File: src/rtl/bit_serializer.sv
// Parallel-to-serial front end: WIDTH-bit words in over valid/ready,
// one bit per clock out, with a one-word holding register for gapless streaming.
module bit_serializer #(
    parameter int   WIDTH     = 8,
    parameter int   MSB_FIRST = 1,
    parameter logic IDLE_BIT  = 1'b0
) (
    input  logic             i_clk,
    input  logic             i_rst,
    input  logic [WIDTH-1:0] i_din,
    input  logic             i_din_valid,
    output logic             o_din_ready,
    input  logic             i_ser_en,
    output logic             o_out_bit,
    output logic             o_out_valid,
    output logic             o_out_last,
    output logic             o_busy,
    output logic [15:0]      o_word_cnt
);

    localparam int CW = (WIDTH > 1) ? $clog2(WIDTH) : 1;
    localparam logic [CW-1:0] LAST_IDX = CW'(WIDTH - 1);

    localparam logic [0:0] ST_IDLE  = 1'b0;
    localparam logic [0:0] ST_SHIFT = 1'b1;

    logic [0:0]       r_state;
    logic [WIDTH-1:0] r_hold;
    logic             r_hold_full;
    logic [WIDTH-1:0] r_sreg;
    logic [CW-1:0]    r_cnt;
    logic [15:0]      r_word_cnt;

    logic             w_accept;
    logic             w_last;
    logic             w_bit;
    logic [WIDTH-1:0] w_shifted;

    // Ready is forced low during reset so no word is taken while clearing.
    assign o_din_ready = !r_hold_full && !i_rst;
    assign w_accept    = i_din_valid && o_din_ready;
    assign w_last      = (r_cnt == LAST_IDX);
    assign w_bit       = (MSB_FIRST != 0) ? r_sreg[WIDTH-1] : r_sreg[0];
    assign w_shifted   = (MSB_FIRST != 0) ? {r_sreg[WIDTH-2:0], 1'b0}
                                          : {1'b0, r_sreg[WIDTH-1:1]};

    always_ff @(posedge i_clk or posedge i_rst) begin
        if (i_rst) begin
            r_state     <= ST_IDLE;
            r_hold      <= '0;
            r_hold_full <= 1'b0;
            r_sreg      <= '0;
            r_cnt       <= '0;
            r_word_cnt  <= '0;
        end else begin
            if (w_accept) begin
                r_hold      <= i_din;
                r_hold_full <= 1'b1;
            end
            case (r_state)
                ST_IDLE: begin
                    if (r_hold_full) begin
                        r_sreg      <= r_hold;
                        r_hold_full <= 1'b0;
                        r_cnt       <= '0;
                        r_state     <= ST_SHIFT;
                    end
                end
                ST_SHIFT: begin
                    if (i_ser_en) begin
                        if (!w_last) begin
                            r_sreg <= w_shifted;
                            r_cnt  <= r_cnt + 1'b1;
                        end else begin
                            r_word_cnt <= r_word_cnt + 16'd1;
                            // Reload straight from hold to keep the line gapless.
                            if (r_hold_full) begin
                                r_sreg      <= r_hold;
                                r_hold_full <= 1'b0;
                                r_cnt       <= '0;
                            end else begin
                                r_state <= ST_IDLE;
                            end
                        end
                    end
                end
                default: r_state <= ST_IDLE;
            endcase
        end
    end

    assign o_out_valid = (r_state == ST_SHIFT) && i_ser_en;
    assign o_out_bit   = o_out_valid ? w_bit : IDLE_BIT;
    assign o_out_last  = o_out_valid && w_last;
    assign o_busy      = (r_state == ST_SHIFT) || r_hold_full;
    assign o_word_cnt  = r_word_cnt;

endmodule

File: config.mk
export PLATFORM = asap7
export DESIGN_NAME = bit_serializer
export DESIGN_NICKNAME = d
export VERILOG_FILES = /design/src/rtl/bit_serializer.sv
export SDC_FILE = /design/constraint.sdc
export NUM_CORES = 1
export LEC_CHECK = 0
export ABC_CLOCK_PERIOD_IN_PS = 550
export BUFFER_PORTS_ARGS = -buffer_cell BUFx2_ASAP7_75t_R
export CORE_ASPECT_RATIO = 1.1
export CORE_MARGIN = 1
export CORE_UTILIZATION = 41
export CORNER = BC
export DETAILED_ROUTE_END_ITERATION = 12
export PLACE_DENSITY = 0.7
export SYNTH_ARGS = -nofsm -noshare
export SYNTH_HDL_FRONTEND = slang
export SYNTH_SLANG_ARGS = --single-unit
File: constraint.sdc
# times in ps, capacitances in fF
create_clock -name i_clk -period 550 [get_ports i_clk]
set_input_delay 82.5 -clock i_clk [delete_from_list [all_inputs] [get_ports i_clk]]
set_output_delay 82.5 -clock i_clk [all_outputs]
set_load 1 [all_outputs]
==> reports/metrics.cfg, run 1 <==
[synthesis]
yosysTopAreaCell = DFFASRHQNx1
ys_seq_area_share_pct = 52.2
yosys-top-cells-count = DFFASRHQNx1, INVx1, AND2x2
synth_seq_cells = 37
yosysWarnings = 1
yosys-top-cells-area = DFFASRHQNx1, XNOR2x2, AOI221x1
ys.flop_type = DFFASRHQNx1
synth_top_area_share_pct = 52.2
syn_area_sq_um = 26.9
synthCells = 168
synth.avg_cell_area_sq_um = 0.160
yosysMostFrequentCell = DFFASRHQNx1
ys_types = 23
async_reset_ff_share_pct = 100

[clock_tree]
clock_path_buffers = 2
hold_buffers = 0
clock-root-buffer = BUFx2
cts_tree = done
post_cts_resized = 0
cts_setup_buffers = 0
clock-sinks = 37
h-tree-depth = 2
clk_pin_slew_worst_paths_ps = 23
cts_made_buffers = 5
clk_latency_ps = 37

[die]
core_sq_um = 64.2
die_width_um = 9.72
start_util_pct = 41.8
die_area_sq_um = 102
die_h_um = 10.5
io_pins = 33
fp-row-count = 31

[setup_path]
cp_max_fo = 9
rr_worst_depth = 4
crit_type = flop to output port
startpoint = r_state
timing.rr.start = r_cnt[2]
cp.arrival_ps = 178
rrSetupSlack_ps = 332
worst_setup_path_end_kind = output port
worst_ep_required_time_ps = 468
start_kind = flop
r2r-end = o_word_cnt[10]

[status]
status = complete, no violations

[drt]
wl_um = 410
wire_per_inst_um = 1.37
ant_nets = 0
drt_first_pass_iters = 2
wl_m2_um = 171
route.m4.wl_um = 31
dr_wl_m3_um = 193
drc = 0
vias = 1682
via_per_inst = 5.63
drt_iter0_markers = 32

[grt]
grt_max_degree = 38
grt_pass1_wl_um = 714
grt-busiest-layer = M2
overflow = 0
grtUsagem3_pct = 9.70
grt_pass1_vias = 1598
groute.usage.overall_pct = 5.33
m2_usage_pct = 12.2
gr-usage-m4_pct = 2.50

[run]
drv_cap = 0

[min_path]
hp-start = r_sreg[3]
min_path_cells = 1
min_to = r_sreg[3]
hold_path_class = flop to flop

[placed_design]
numPortBuffers = 32
dp_cells = 293
dp_slack_ps = 309
gp_congestion = 0.542
dp_hpwl_um = 303

[cells_and_area]
fin_cells = 299
nets = 250
drive_gt1_share_pct = 31.2
antenna_cells = 0
syn_to_final_growth_pct = 21.9

[sta]
relSlewSlack_pct = 68.8
hold_violations = 0
fmax_mhz = 3840
tightest_slew_ps = 99.9
post-route-period-util_pct = 47.4
fin_crit_ps = 261
setup_viol_count_final = 0
rsz0062_at_grt = false
tns_ps = 0
maxSlewViolCount = 0
setup_slack_ps = 289
skew_ps = 2.82

[power]
power_density_nw_per_um2 = 12800
power_mw = 0.418
ir_drop_mv = 3.03
total_leakage_power_nw = 14.8

[metal layers]
layer	part of all wire [%]	vias to the layer above
M1	-	650
M4	7.6	17
M3	47	83
M6	0	0
M5	3.4	0
M2	42	932
M7	0	-
[how the worst max path moves through the flow]
stage	end	slack (ps)	cells past startpoint
2_1_floorplan	o_din_ready	270	2
3_3_place_gp	o_word_cnt[10]	311	5
3_5_place_dp	o_word_cnt[10]	309	5
4_1_cts	o_out_last	288	4
5_1_grt	o_out_last	280	4
6_report	o_out_last	289	4
[report_power, final]
| group | total [mW] | switching (mW) | internal (mW) |
|---|---|---|---|
| Clock | 0.0555 | 0.0310 | 0.0246 |
| Combinational | 0.167 | 0.0774 | 0.0898 |
| Sequential | 0.196 | 0.0389 | 0.157 |
[cells in the final DEF (no fill, tap or decap), drive strengths merged]
cell	count
BUF	39
DFFASRHQN	37
TIEHI	37
INV	26
XNOR2	15
AND2	11
NAND2	10
OA21	9
OR3	8
AND3	8
AOI221	7
OR4	7
NOR2	6
OR2	4
OAI21	3
OR5	3
AO21	3
AO32	3
OAI22	1
[final cells by class]
| type | count | area (sq um) |
|---|---|---|
| multi-input combinational | 98 | 11.1 |
| clock buffer | 6 | 0.598 |
| inverter | 26 | 1.14 |
| tie | 37 | 1.62 |
| sequential | 37 | 14.0 |
| fill | 350 | 31.4 |
| tap | 62 | 1.81 |
| timing repair buffer | 33 | 2.42 |
[worst max-delay path, cell delays in order, from the launching register on]
cell         delay (ps)
DFFASRHQNx1          67
INVx1                22
NAND2x1              22
NOR2x1               13
BUFx2                16
[through the flow]
stage                     util (%)  hold WS, ps  cell area (sq um)
after floorplan                  -         39.8               28.4
after global placement        50.1         41.5               32.1
after detailed placement      50.1         41.9               32.1
after CTS                     51.0         42.5               32.7
after global routing          51.0         44.0               32.7
final                         51.0         42.6               32.7
[cell families (layout without fill, tap and decap cells)]
family,after synthesis,after routing,share of synthesized area [%]
simple gates,57,57,19.3
xor+xnor,15,15,9.23
other cells,1,37,0.163
flops,37,37,52.2
buf+inv,32,65,6.19
compound gates,26,26,12.9
[sequential cells by signal, indices dropped and copies added, names as in the netlist]
register and count:
o_word_cnt 16, r_cnt 3, r_hold 8, r_hold_full 1, r_sreg 8, r_state 1
(Power assumes the default switching activity.)
==> inputs of run 2 (changes only) <==
ABC_CLOCK_PERIOD_IN_PS = 271   (was 550)
clock period = 271 ps   (was 550 ps; I/O delays follow)
==> run 2 against run 1 <==
Effect of this change:
- sequential power increased by 100%
- hold slack worse by 30 ps
- core utilization increased by 0.43 points
- non-clock buffer count did not move
- final cell count rose by 0.67%
- critical endpoint unchanged
- largest cell class unchanged
==> reports/metrics.cfg, run 2 (synthesized netlist as in run 1, its figures left out) <==
[clock_tree]
clk_pin_slew_worst_paths_ps = 27  ; was 23 ps
clock-root-buffer = BUFx2  ; unchanged
clock-sinks = 37  ; unchanged
clk_latency_ps = 39  ; was 37 ps
post_cts_resized = 0  ; unchanged
cts_tree = done  ; unchanged
hold_buffers = 0  ; unchanged
h-tree-depth = 2  ; unchanged
clock_path_buffers = 2  ; unchanged
cts_made_buffers = 5  ; unchanged
cts_setup_buffers = 0  ; unchanged

[cells_and_area]
antenna_cells = 0  ; unchanged
drive_gt1_share_pct = 31.8  ; was 31.2%
fin_area_sq_um = 33.0  ; was 32.7 sq um
final_cell_mix = BUFx2, DFFASRHQNx1, TIEHIx1  ; unchanged
largest_reg_flops = 16  ; unchanged
nets = 250  ; unchanged
syn_to_final_growth_pct = 22.9  ; was 21.9%

[min_path]
hold_path_class = input pin to flop  ; was flop to flop

[die]
core_sq_um = 64.2  ; unchanged
die_width_um = 9.72  ; unchanged
die_h_um = 10.5  ; unchanged
die_area_sq_um = 102  ; unchanged
fp-row-count = 31  ; unchanged
io_pins = 33  ; unchanged
start_util_pct = 41.8  ; unchanged

[power]
power_density_nw_per_um2 = 26700  ; was 12,800 nW/um^2
p_int_mw = 0.570  ; was 0.271 mW
clkPwrFrac_pct = 16.2  ; was 13.3%
ir_drop_mv = 5.10  ; was 3.03 mV
switching_share_pct = 35.2  ; about the same
p_switching_mw = 0.310  ; was 0.147 mW
combPwrFrac_pct = 38.6  ; was 40.0%
seqPwrFrac_pct = 45.2  ; was 46.8%
total_leakage_power_nw = 15.1  ; was 14.8 nW

[setup_path]
start_kind = flop  ; unchanged
max_stage_delay_ps = 69  ; was 67 ps
cp_cell_sequence = INVx1 -> NAND2x1 -> NOR2x1 -> BUFx2  ; unchanged
cp_max_fo = 9  ; unchanged
worst_ep_required_time_ps = 230  ; was 468 ps
worst_setup_path_end_kind = output port  ; unchanged
cpMaxStageDelayCell = DFFASRHQNx1  ; unchanged
cp.arrival_ps = 185  ; was 178 ps
crit_type = flop to output port  ; unchanged

[grt]
overflow = 0  ; unchanged
grt_pass1_vias = 1621  ; was 1,598
grt_pass1_wl_um = 715  ; was 714 um
grt_max_degree = 38  ; unchanged
groute.usage.overall_pct = 5.38  ; was 5.33%

[sta]
fmax_mhz = 4440
maxSlewViolCount = 0  ; unchanged
hold_violations = 0  ; unchanged
post-route-period-util_pct = 83.1
fin_crit_ps = 225
tightest_slew_ps = 99.2  ; was 99.9 ps
setup_viol_count_final = 0  ; unchanged
skew_ps = 3.49  ; was 2.82 ps
rsz0062_at_grt = false  ; unchanged
tns_ps = 0  ; unchanged
relSlewSlack_pct = 69.0  ; was 68.8%
hold_ws_ps = 12.3  ; was 42.6 ps

[placed_design]
numPortBuffers = 32  ; unchanged
gp_congestion = 0.529  ; was 0.542
dp_hpwl_um = 307  ; was 303 um
placed_cell_area_sq_um = 32.1  ; unchanged

[drt]
drt_iter0_markers = 48  ; was 32
wl_um = 418  ; was 410 um
drc = 0  ; unchanged
vias = 1669  ; was 1,682
via_per_inst = 5.54  ; was 5.63
ant_nets = 0  ; unchanged
drt_first_pass_iters = 2  ; unchanged
wire_per_inst_um = 1.39  ; was 1.37 um

[status]
status = complete, no violations  ; unchanged

[run]
drv_cap = 0  ; unchanged

run 2: cell type report:
type / instances / area [sq um]
Fill cell: 345 / 31.2
Sequential cell: 37 / 14.0
Multi-Input combinational cell: 98 / 11.1
Clock buffer: 7 / 0.773
Timing Repair Buffer: 33 / 2.42
Tap cell: 62 / 1.81
Inverter: 26 / 1.14
Tie cell: 37 / 1.62
Clock inverter: 1 / 0.102
run 2: power by group through the flow:
stage | sequential (mW) | clock [mW] | combinational (mW)
after global placement | 0.403 | 0 | 0.339
after floorplan | 0.390 | 0 | 0.295
after CTS | 0.398 | 0.144 | 0.342
final | 0.398 | 0.142 | 0.340
after detailed placement | 0.405 | 0 | 0.342
after global routing | 0.405 | 0.149 | 0.360
run 2: metal layers:
metal	track usage, %	up-vias	wire (um)
M1	-	653	-
M2	11.7	935	169
M3	10.3	65	203
M4	2.38	16	30
M5	2.07	0	15
M6	0	0	0
M7	0	-	0
run 2: per-stage QoR:
stage	total power [mW]	instances	setup WS [ps]	util [%]
6_report	0.880	301	45.7	51.4
5_1_grt	0.914	301	37.0	51.4
4_1_cts	0.885	301	44.2	51.4
3_5_place_dp	0.746	293	59.2	50.1
3_3_place_gp	0.742	293	61.5	50.1
2_1_floorplan	0.684	204	75.1	-
run 2: critical path, delay by kind of cell, from the launching register on:
kind,cells,cell delay [ps]
simple gates,2,37
flops,1,69
buf+inv,2,39
run 2: worst paths after layout:
kind | from | endpoint | slack, ps | cells past startpoint
setup reg to reg | r_cnt[2] | o_word_cnt[10] | 55 | 4
hold reg to reg | o_word_cnt[15] | o_word_cnt[15] | 42 | 2
hold / removal | i_din[6] | r_hold[6] | 12 | 2
min in group asynchronous | i_rst | r_hold[7] | 27 | 3
setup / recovery | r_state | o_out_last | 46 | 4
max in group asynchronous | i_rst | o_word_cnt[12] | 218 | 3
==> inputs of run 3 (changes only) <==
ABC_AREA = 1   (was not set)
ABC_CLOCK_PERIOD_IN_PS = 233   (was 271)
clock period = 233 ps   (was 271 ps; I/O delays follow)
==> run 3 against run 2 <==
Effect of this change:
- synthesized cell count is 27% higher
- highest routed layer unchanged
- final cell count grew 17%
- cell area increased by 12%
- clock skew is 0.068 ps lower
- hold slack worse by 6.7 ps
- combinational power up 120%
- area after synthesis rose by 15%
- global-route usage is 0.28 points higher
- wire length increased by 20%
- critical path type unchanged
- largest cell class is now multi-input gates
- critical path depth unchanged
==> reports/metrics.cfg, run 3 <==
[sta]
skew_ps = 3.43  ; was 3.49 ps
fin_crit_ps = 209
hold_violations = 0  ; unchanged
hold_ws_ps = 5.63  ; was 12.3 ps
post-route-period-util_pct = 89.6
fmax_mhz = 4790
relSlewSlack_pct = 65.8  ; was 69.0%
setup_viol_count_final = 0  ; unchanged
tightest_slew_ps = 109  ; was 99.2 ps
rsz0062_at_grt = false  ; unchanged
tns_ps = 0  ; unchanged
maxSlewViolCount = 0  ; unchanged

[placed_design]
dp_hpwl_um = 389  ; was 307 um
placed_cell_area_sq_um = 36.3  ; was 32.1 sq um
gp_congestion = 0.532  ; was 0.529
numPortBuffers = 32  ; unchanged
dp_cells = 345  ; was 293

[min_path]
hold_path_class = input pin to flop  ; unchanged
min_to = r_hold[6]  ; unchanged
hp-start = i_din[6]  ; unchanged
min_path_cells = 2  ; unchanged

[grt]
groute.usage.overall_pct = 5.67  ; was 5.38%
grt_pass1_wl_um = 843  ; was 715 um
grt_pass1_vias = 1851  ; was 1,621
overflow = 0  ; unchanged
grt_max_degree = 38  ; unchanged

[power]
clkPwrFrac_pct = 10.0  ; was 16.2%
power_mw = 1.35  ; was 0.880 mW
ir_drop_mv = 6.34  ; was 5.10 mV
switching_share_pct = 46.0  ; was 35.2%
p_int_mw = 0.731  ; was 0.570 mW
total_leakage_power_nw = 17.9  ; was 15.1 nW
p_switching_mw = 0.623  ; was 0.310 mW
seqPwrFrac_pct = 35.9  ; was 45.2%
combPwrFrac_pct = 54.1  ; was 38.6%
power_density_nw_per_um2 = 36600  ; was 26,700 nW/um^2

[setup_path]
crit_top_cell = NOR2x2
cp.arrival_ps = 174  ; was 185 ps
start_kind = flop  ; unchanged
rr_worst_depth = 7  ; was 4
cpMaxStageDelayCell = DFFASRHQNx1  ; unchanged
rrSetupSlack_ps = 35  ; was 55 ps
max_stage_delay_ps = 63  ; was 69 ps
timing.rr.start = r_state  ; was r_cnt[2]
path_buf_inv = 1  ; was 2
r2r-end = o_word_cnt[11]  ; was o_word_cnt[10]
cp_max_fo = 5  ; was 9
crit_type = flop to output port  ; unchanged
cpLargestDelayFamily = flip-flops  ; unchanged
worst_ep_required_time_ps = 198  ; was 230 ps
worst_setup_path_end_kind = output port  ; unchanged
cp_cell_sequence = NOR2x2 -> NAND2x2 -> NOR2x2 -> BUFx2  ; was INVx1 -> NAND2x1 -> NOR2x1 -> BUFx2

[cells_and_area]
fillers = 400  ; was 345
final_cell_mix = BUFx2, DFFASRHQNx1, TIEHIx1  ; unchanged
drive_gt1_share_pct = 27.5  ; was 31.8%
antenna_cells = 0  ; unchanged
largest_reg_flops = 16  ; unchanged
final-seq-area_sq_um = 14.0  ; unchanged
syn_to_final_growth_pct = 19.7  ; was 22.9%
nets = 298  ; was 250
fin_cells = 353  ; was 301
multi_input_area_sq_um = 14.4  ; was 11.1 sq um
layout_commonest_cell = BUFx2
fin_area_sq_um = 37.0  ; was 33.0 sq um

[clock_tree]
cts_tree = done  ; unchanged
post_cts_resized = 0  ; unchanged
clock-root-buffer = BUFx2  ; unchanged
clk_pin_slew_worst_paths_ps = 26  ; was 27 ps
hold_buffers = 0  ; unchanged
clock_path_buffers = 2  ; unchanged
cts_setup_buffers = 0  ; unchanged
clk_latency_ps = 38  ; was 39 ps
h-tree-depth = 2  ; unchanged
cts_made_buffers = 5  ; unchanged
clock-sinks = 37  ; unchanged

[die]
die_h_um = 11.1  ; was 10.5 um
die_width_um = 10.3  ; was 9.72 um
fp-row-count = 33  ; was 31
die_area_sq_um = 114  ; was 102 sq um
start_util_pct = 42.2  ; was 41.8%
io_pins = 33  ; unchanged
core_sq_um = 73.1  ; was 64.2 sq um

[drt]
vias = 1945  ; was 1,669
wl_m2_um = 204  ; was 169 um
drc = 0  ; unchanged
wire_per_inst_um = 1.42  ; was 1.39 um
via_per_inst = 5.51  ; was 5.54
wl_um = 501  ; was 418 um
highest_layer = M5  ; unchanged
dr_wl_m3_um = 239  ; was 203 um
ant_nets = 0  ; unchanged
route.m4.wl_um = 33  ; was 30 um
drt_iter0_markers = 15  ; was 48
drt_first_pass_iters = 2  ; unchanged

[synthesis]
ys_types = 28  ; was 23
syn_area_sq_um = 30.9  ; was 26.9 sq um
yosys-top-cells-area = DFFASRHQNx1, OAI21x1, NOR2x1  ; was DFFASRHQNx1, XNOR2x2, AOI221x1
ys_seq_area_share_pct = 45.4  ; was 52.2%
yosys.area_share.xor_xnor_pct = 4.15  ; was 9.23%
yosysTopAreaCell = DFFASRHQNx1  ; unchanged
synth_top_area_share_pct = 45.4  ; was 52.2%
yosys-top-cells-count = DFFASRHQNx1, INVx1, NOR2x1  ; was DFFASRHQNx1, INVx1, AND2x2
yosysMostFrequentCell = DFFASRHQNx1  ; unchanged
synthAdderAreaFrac_pct = 0  ; unchanged
synth-compound-area-share_pct = 17.6  ; was 12.9%
async_reset_ff_share_pct = 100  ; unchanged
synth.avg_cell_area_sq_um = 0.144  ; was 0.160 sq um
ys.flop_type = DFFASRHQNx1  ; unchanged
yosysWarnings = 1  ; unchanged
synth_comb_area_leader = simple AND/OR/NAND/NOR gates  ; unchanged
synth_seq_cells = 37  ; unchanged
yosys.area_share.simple_pct = 24.8  ; was 19.3%
synthCells = 214  ; was 168

[status]
status = complete, no violations  ; unchanged

[run]
drv_cap = 0  ; unchanged

[run 3: final cells by class]
| type | instances | share of cell area [%] |
|---|---|---|
| multi-input cells | 133 | 38.9 |
| well taps | 66 | 5.21 |
| clock buffers | 7 | 1.66 |
| repair buffers | 35 | 7.02 |
| flip-flops and latches | 37 | 37.9 |
| clock inverters | 1 | 0.197 |
| inverters | 37 | 4.73 |
| tie cells | 37 | 4.38 |
[run 3: worst max path at each step]
| stage | from | cells past startpoint | to |
|---|---|---|---|
| global placement | r_state | 7 | o_word_cnt[11] |
| finish | r_cnt[0] | 4 | o_out_last |
| CTS | r_cnt[0] | 4 | o_out_last |
| global route | r_cnt[0] | 4 | o_out_last |
| floorplan | r_state | 7 | o_word_cnt[11] |
| detailed placement | r_state | 7 | o_word_cnt[11] |
[run 3: logic make-up after synthesis]
| group | count (synthesis) |
|---|---|
| AO/OA/AOI/OAI | 50 |
| XOR/XNOR | 8 |
| buffers and inverters | 43 |
| flip-flops | 37 |
| other | 1 |
| AND/OR/NAND/NOR | 75 |
[run 3: metrics by stage]
step	utilization [%]	worst slack (ps)
floorplan	-	45.4
global placement	49.6	40.1
detailed placement	49.6	36.9
CTS	50.5	23.2
global route	50.5	18.1
finish	50.5	24.2
[run 3: layer usage]
layer  vias up  GRT usage [%]
M5           0           2.28
M7           -              0
M6           0              0
M4          27           2.19
M3          69           10.7
M2        1080           12.6
M1         769              -
[run 3: power groups by stage]
stage	sequential, mW	combinational (mW)	clock, mW
after floorplan	0.474	0.672	0
after global placement	0.493	0.730	0
after detailed placement	0.493	0.735	0
after CTS	0.486	0.737	0.139
after global routing	0.493	0.772	0.145
final	0.486	0.732	0.135
